<file path="src/rtl/llc_mshr_table_pkg.sv">
// rtl/llc_mshr_table_pkg.sv - shared types and constants for the LLC MSHR table
package llc_mshr_table_pkg;

   localparam int LLC_N_MSHR       = 4;
   localparam int LLC_MSHR_BITS    = $clog2(LLC_N_MSHR);
   localparam int LLC_MSHR_BITS_P1 = LLC_MSHR_BITS + 1;

   typedef logic [7:0]               llc_set_t;
   typedef logic [11:0]              llc_tag_t;
   typedef logic [2:0]               llc_way_t;
   typedef logic [LLC_MSHR_BITS-1:0] llc_mshr_id_t;

   typedef struct packed {
      logic     valid;
      llc_set_t set;
      llc_tag_t tag;
      llc_way_t way;
   } llc_mshr_entry_t;

endpackage

</file>
<file path="src/rtl/llc_mshr_pri_enc.sv">
// rtl/llc_mshr_pri_enc.sv - lowest-index priority encoder
module llc_mshr_pri_enc #(
   parameter int N = 4,
   localparam int W = $clog2(N)
) (
   input  logic [N-1:0] req,
   output logic         any,
   output logic [W-1:0] id
);

   // scan from the top down so the lowest set bit wins
   always_comb begin
      any = |req;
      id  = '0;
      for (int i = N - 1; i >= 0; i--) begin
         if (req[i]) id = W'(i);
      end
   end

endmodule

</file>
<file path="src/rtl/llc_mshr_table.sv">
// rtl/llc_mshr_table.sv - MSHR table with lookup, count pulses and set-conflict tracking
module llc_mshr_table
   import llc_mshr_table_pkg::*;
#(
   parameter int N_MSHR   = LLC_N_MSHR,
   parameter int SET_BITS = $bits(llc_set_t),
   parameter int TAG_BITS = $bits(llc_tag_t),
   parameter int WAY_BITS = $bits(llc_way_t),
   localparam int ID_W    = $clog2(N_MSHR),
   localparam int CNT_W   = $clog2(N_MSHR) + 1
) (
   input  logic                clk,
   input  logic                rst,
   input  logic                alloc_valid,
   output logic                alloc_ready,
   input  logic [SET_BITS-1:0] alloc_set,
   input  logic [TAG_BITS-1:0] alloc_tag,
   input  logic [WAY_BITS-1:0] alloc_way,
   output logic [ID_W-1:0]     alloc_id,
   input  logic                free_valid,
   input  logic [ID_W-1:0]     free_id,
   input  logic                lookup_valid,
   input  logic [SET_BITS-1:0] lookup_set,
   input  logic [TAG_BITS-1:0] lookup_tag,
   output logic                lookup_done,
   output logic                lookup_hit,
   output logic [ID_W-1:0]     lookup_hit_id,
   output logic                lookup_conflict,
   output logic                add_mshr_entry,
   output logic                incr_mshr_cnt,
   output logic                set_set_conflict,
   output logic                clr_set_conflict,
   output logic [CNT_W-1:0]    free_cnt,
   output logic                free_err
);

   logic [N_MSHR-1:0]   valid_q;
   logic [SET_BITS-1:0] set_q [N_MSHR];
   logic [TAG_BITS-1:0] tag_q [N_MSHR];
   logic [WAY_BITS-1:0] way_q [N_MSHR];

   logic                cfl_active;
   logic [SET_BITS-1:0] cfl_set;
   logic                cfl_pend;
   logic [SET_BITS-1:0] cfl_pend_set;

   logic [N_MSHR-1:0]   hit_vec;
   logic [N_MSHR-1:0]   set_vec;
   logic                hit_any;
   logic [ID_W-1:0]     hit_id;
   logic                alloc_fire;
   logic                free_fire;
   logic                conflict_now;
   logic                cfl_remain;
   logic                clr_now;
   logic                unused_way;

   llc_mshr_pri_enc #(.N(N_MSHR)) u_free_enc (
      .req (~valid_q),
      .any (alloc_ready),
      .id  (alloc_id)
   );

   llc_mshr_pri_enc #(.N(N_MSHR)) u_hit_enc (
      .req (hit_vec),
      .any (hit_any),
      .id  (hit_id)
   );

   // compare the probe key against the pre-update table
   always_comb begin
      hit_vec = '0;
      set_vec = '0;
      for (int i = 0; i < N_MSHR; i++) begin
         set_vec[i] = valid_q[i] && (set_q[i] == lookup_set);
         hit_vec[i] = valid_q[i] && (set_q[i] == lookup_set) && (tag_q[i] == lookup_tag);
      end
   end

   // request qualification and the post-update check for the tracked conflict set
   always_comb begin
      alloc_fire   = alloc_valid && alloc_ready;
      free_fire    = free_valid && valid_q[free_id];
      conflict_now = lookup_valid && (|set_vec) && !hit_any;
      cfl_remain   = 1'b0;
      for (int i = 0; i < N_MSHR; i++) begin
         if (valid_q[i] && !(free_fire && (free_id == ID_W'(i))) && (set_q[i] == cfl_set))
            cfl_remain = 1'b1;
         if (alloc_fire && (alloc_id == ID_W'(i)) && (alloc_set == cfl_set))
            cfl_remain = 1'b1;
      end
      clr_now = cfl_active && free_fire && (set_q[free_id] == cfl_set) && !cfl_remain;
   end

   // way is carried for the entry but not consumed inside this block
   always_comb begin
      unused_way = 1'b0;
      for (int i = 0; i < N_MSHR; i++) unused_way = unused_way ^ (^way_q[i]);
   end

   // entry payload needs no reset; the valid bit qualifies it
   always_ff @(posedge clk) begin
      if (rst && alloc_fire) begin
         set_q[alloc_id] <= alloc_set;
         tag_q[alloc_id] <= alloc_tag;
         way_q[alloc_id] <= alloc_way;
      end
   end

   // valid bits, free count, result registers and conflict tracking
   always_ff @(posedge clk) begin
      if (!rst) begin
         valid_q          <= '0;
         free_cnt         <= CNT_W'(N_MSHR);
         free_err         <= 1'b0;
         add_mshr_entry   <= 1'b0;
         incr_mshr_cnt    <= 1'b0;
         lookup_done      <= 1'b0;
         lookup_hit       <= 1'b0;
         lookup_hit_id    <= '0;
         lookup_conflict  <= 1'b0;
         set_set_conflict <= 1'b0;
         clr_set_conflict <= 1'b0;
         cfl_active       <= 1'b0;
         cfl_set          <= '0;
         cfl_pend         <= 1'b0;
         cfl_pend_set     <= '0;
      end else begin
         if (alloc_fire) valid_q[alloc_id] <= 1'b1;
         if (free_fire)  valid_q[free_id]  <= 1'b0;
         if (free_valid && !valid_q[free_id]) free_err <= 1'b1;

         if (alloc_fire && !free_fire)      free_cnt <= free_cnt - CNT_W'(1);
         else if (free_fire && !alloc_fire) free_cnt <= free_cnt + CNT_W'(1);

         // a simultaneous alloc and free cancel out, so neither pulse fires
         add_mshr_entry <= alloc_fire && !free_fire;
         incr_mshr_cnt  <= free_fire && !alloc_fire;

         lookup_done     <= lookup_valid;
         lookup_hit      <= lookup_valid && hit_any;
         lookup_hit_id   <= lookup_valid ? hit_id : '0;
         lookup_conflict <= conflict_now;

         set_set_conflict <= 1'b0;
         clr_set_conflict <= 1'b0;
         if (cfl_pend) begin
            set_set_conflict <= 1'b1;
            cfl_active       <= 1'b1;
            cfl_set          <= cfl_pend_set;
            cfl_pend         <= 1'b0;
         end else if (clr_now) begin
            // clear goes out first; a coincident conflict is raised next cycle
            clr_set_conflict <= 1'b1;
            cfl_active       <= 1'b0;
            if (conflict_now) begin
               cfl_pend     <= 1'b1;
               cfl_pend_set <= lookup_set;
            end
         end else if (conflict_now && !cfl_active) begin
            set_set_conflict <= 1'b1;
            cfl_active       <= 1'b1;
            cfl_set          <= lookup_set;
         end
      end
   end

endmodule

</file>
<file path="config.mk">
export PLATFORM = ihp-sg13g2
export DESIGN_NAME = llc_mshr_table
export DESIGN_NICKNAME = d
export VERILOG_FILES = /design/src/rtl/llc_mshr_table_pkg.sv /design/src/rtl/llc_mshr_pri_enc.sv /design/src/rtl/llc_mshr_table.sv
export SDC_FILE = /design/constraint.sdc
export NUM_CORES = 1
export LEC_CHECK = 0
export BUFFER_PORTS_ARGS = -buffer_cell sg13g2_buf_2
export CORE_ASPECT_RATIO = 1.75
export CORE_MARGIN = 22
export CORE_UTILIZATION = 59
export CTS_CLUSTER_DIAMETER = 50
export DETAILED_ROUTE_END_ITERATION = 8
export PLACE_DENSITY = 0.85
export SYNTH_ARGS = -nofsm -noshare
export SYNTH_HDL_FRONTEND = slang
export SYNTH_HIERARCHICAL = 1
export SYNTH_SLANG_ARGS = --single-unit
export TNS_END_PERCENT = 30
</file>
<file path="constraint.sdc">
create_clock -name clk -period 1.9 [get_ports clk]
set_input_delay 0.095 -clock clk [delete_from_list [all_inputs] [get_ports clk]]
set_output_delay 0.095 -clock clk [all_outputs]
set_load 0.05 [all_outputs]
</file>
==> results.sh <==
export IMPL_ys_seq_elements=115
export IMPL_grt_max_degree=17
export IMPL_die_x_um=150
export IMPL_startpoint_type="register"
export IMPL_post_dp_cell_area_um2=13100
export IMPL_drtAntennaViolNets=0
export IMPL_detail_route_wl_per_cell_um=30.5
export IMPL_clk_pin_slew_ps=20
export IMPL_metal3_length_um=8710
export IMPL_rows=48
export IMPL_drv_slew=0
export IMPL_place_ws_ps=-71.3
export IMPL_core_area_um2=19200
export IMPL_die_y_um=230
export IMPL_worstSetupStartpoint="set_q[2][7]"
export IMPL_route_detailed_drc=0
export IMPL_p_leak_nw=374
export IMPL_drv_fanout=1
export IMPL_vias=5301
export IMPL_fin_util=0.800
export IMPL_worstRegToRegCells=12
export IMPL_critical_path_class="register to register"
export IMPL_max_freq_mhz=566
export IMPL_clk_latency_ps=370
export IMPL_post_dp_hpwl_um=19000
export IMPL_syn_area_per_cell_um2=20.3
export IMPL_fin_cells=865
export IMPL_clock_path_buffers=3
export IMPL_portBuffers=62
export IMPL_synth_yosys_seq_area_share=0.484
export IMPL_yosys_warnings=5
export IMPL_fin_area_um2=15300
export IMPL_ys_types=32
export IMPL_setup_slack_ps=133
export IMPL_wl_metal2_um=14800
export IMPL_maxSlewHeadroom=0.847
export IMPL_cts_tree="built"
export IMPL_place_inst=765
export IMPL_outcome="complete, but fails checks"
export IMPL_synth_xor_area_frac=0.167
export IMPL_grt_overflow=0
export IMPL_fin_hold_ws_ps=16.5
export IMPL_dr_wl_metal4_um=2860
export IMPL_rr_startpoint="set_q[2][7]"
export IMPL_drtIter0Drc=391
export IMPL_cts_buffers=49
export IMPL_final_cell_mix="115 x dfrbpq_1, 115 x tiehi, 103 x xnor2_1"
export IMPL_die_area_um2=34500
export IMPL_cp_max_fo=7
export IMPL_hp_class="primary input to register"
export IMPL_synth_comb_area_leader="XOR/XNOR gates"
export IMPL_track_usage=0.105
export IMPL_synth_compound_area_frac=0.0360
export IMPL_floorplan_initialDensity=0.607
export IMPL_drive_gt1_frac=0.162
export IMPL_n_antenna_cell=0
export IMPL_syn2layout_area_growth_pct=31.8
export IMPL_htreeDepth=5
export IMPL_via_per_inst=6.13
export IMPL_violations="fanout limit"
export IMPL_irDropWorstVdd_mv=9.90
export IMPL_required_ps=2130
export IMPL_powerDensity_nw_per_um2=553
export IMPL_clock_skew_ps=10.4
export IMPL_p_total_mw=8.48
export IMPL_worstPathArrival_ps=2000
export IMPL_setup_viol_count_final=0
export IMPL_rsz0062_at_grt="false"
export IMPL_maxCapViolCount=0
export IMPL_first_pass_iters=5
export IMPL_min_delay_start="lookup_set[2]"
export IMPL_antenna_found_initial=0
export IMPL_fin_setup_tns_ps=0
export IMPL_io_pins=66
export IMPL_synth_cells=572
export IMPL_synth_area_mux_share=0.166
export IMPL_rrSetupSlack_ps=130
export IMPL_clock_sinks=115
export IMPL_whs_path_depth=3
export IMPL_yosys_area_share_simple=0.0950
export IMPL_synth_area_um2=11600
export IMPL_cts_root_buf="buf_8"
export IMPL_grt_first_pass_wirelength_um=38700
export IMPL_hold_viol=0
export IMPL_cp_end_kind="register"
export IMPL_grt_pass1_vias=5148
export IMPL_period_share=0.930
export IMPL_worst_pin_slew_ps=384
export IMPL_wl_um=26400
export IMPL_gp_congestion=0.506
export IMPL_tap_cells=0
export IMPL_period_needed_ps=1770
export IMPL_nets=904
power by group:
part,total (mW),switching [mW],internal (mW)
sequential,3.93,0.184,3.74
combinational,1.06,0.516,0.540
clock,3.49,0.984,2.51
synth_stat cells:
library cell | count | area (um2)
nand2_1 | 7 | 50.8
nand2b_1 | 4 | 36.3
a21oi_2 | 2 | 29.0
buf_2 | 4 | 36.3
nor4_1 | 14 | 152
mux4_1 | 7 | 267
or2_1 | 1 | 9.07
buf_16 | 1 | 45.4
xnor2_1 | 103 | 1500
a21oi_1 | 22 | 200
nor2_2 | 3 | 32.7
and2_2 | 1 | 10.9
inv_4 | 1 | 10.9
and4_1 | 2 | 29.0
nor3_1 | 14 | 127
tiehi | 1 | 7.26
nand4_1 | 28 | 305
and3_1 | 2 | 25.4
nor2_1 | 8 | 58.1
or3_1 | 1 | 12.7
o21ai_1 | 21 | 191
inv_1 | 28 | 152
nand3_1 | 15 | 136
xor2_1 | 31 | 450
dfrbpq_1 | 115 | 5630
nor4_2 | 1 | 21.8
buf_4 | 9 | 131
buf_1 | 22 | 160
mux2_1 | 92 | 1670
buf_8 | 2 | 47.2
nand3b_1 | 2 | 25.4
and2_1 | 8 | 72.6
critical path, stage by stage (launching register included):
cell and delay [ps]:
dfrbpq_1 190, xor2_1 110, nor3_1 220, nand4_1 170, buf_2 120, nor4_2 120, nor2_2 70, nand3b_1 70
nand2b_2 110, or3_1 120, buf_8 100, mux2_1 160, a21oi_1 90
repair_timing:
| action | 4_1_cts | 5_1_grt |
|---|---|---|
| pin swaps | 1 | 8 |
| hold endpoints to repair | 97 | 0 |
| setup buffers | 1 | 6 |
| hold buffers | 31 | 0 |
| endpoints found under the setup margin | 6 | 18 |
| gates resized for setup | 0 | 9 |
metal layers:
metal	global-route usage	part of all wire
Metal2	0.310	0.56
Metal3	0.120	0.33
Metal4	0.0169	0.11
Metal5	0	0.00087
worst paths after layout:
check                         end
hold reg to reg          free_err
hold / removal    cfl_pend_set[2]
setup reg to reg       cfl_set[5]
setup / recovery       cfl_set[5]
cell families (layout without fill, tap and decap cells):
logic type / after synthesis / after routing
buffers and inverters: 67 / 246
muxes: 99 / 99
and+or+nand+nor: 111 / 111
xor gates and xnor gates: 134 / 134
AOI/OAI and AO/OA: 45 / 45
DFF: 115 / 115
other: 1 / 115
cell type report:
| class | count | area (um2) |
|---|---|---|
| inverter | 29 | 163 |
| tie | 115 | 835 |
| sequential | 115 | 5630 |
| clock buffer | 49 | 1500 |
| timing repair buffer | 155 | 1630 |
| fill | 675 | 3830 |
| clock inverter | 13 | 70.8 |
| multi-input combinational | 389 | 5490 |
sequential cells by signal, summed over array words and instances (netlist names), 2 cells and up:
name / count
set_q: 32
cfl_set: 8
free_cnt: 3
cfl_pend_set: 8
lookup_hit_id: 2
tag_q: 48
valid_q: 4
(Power assumes the default switching activity.)
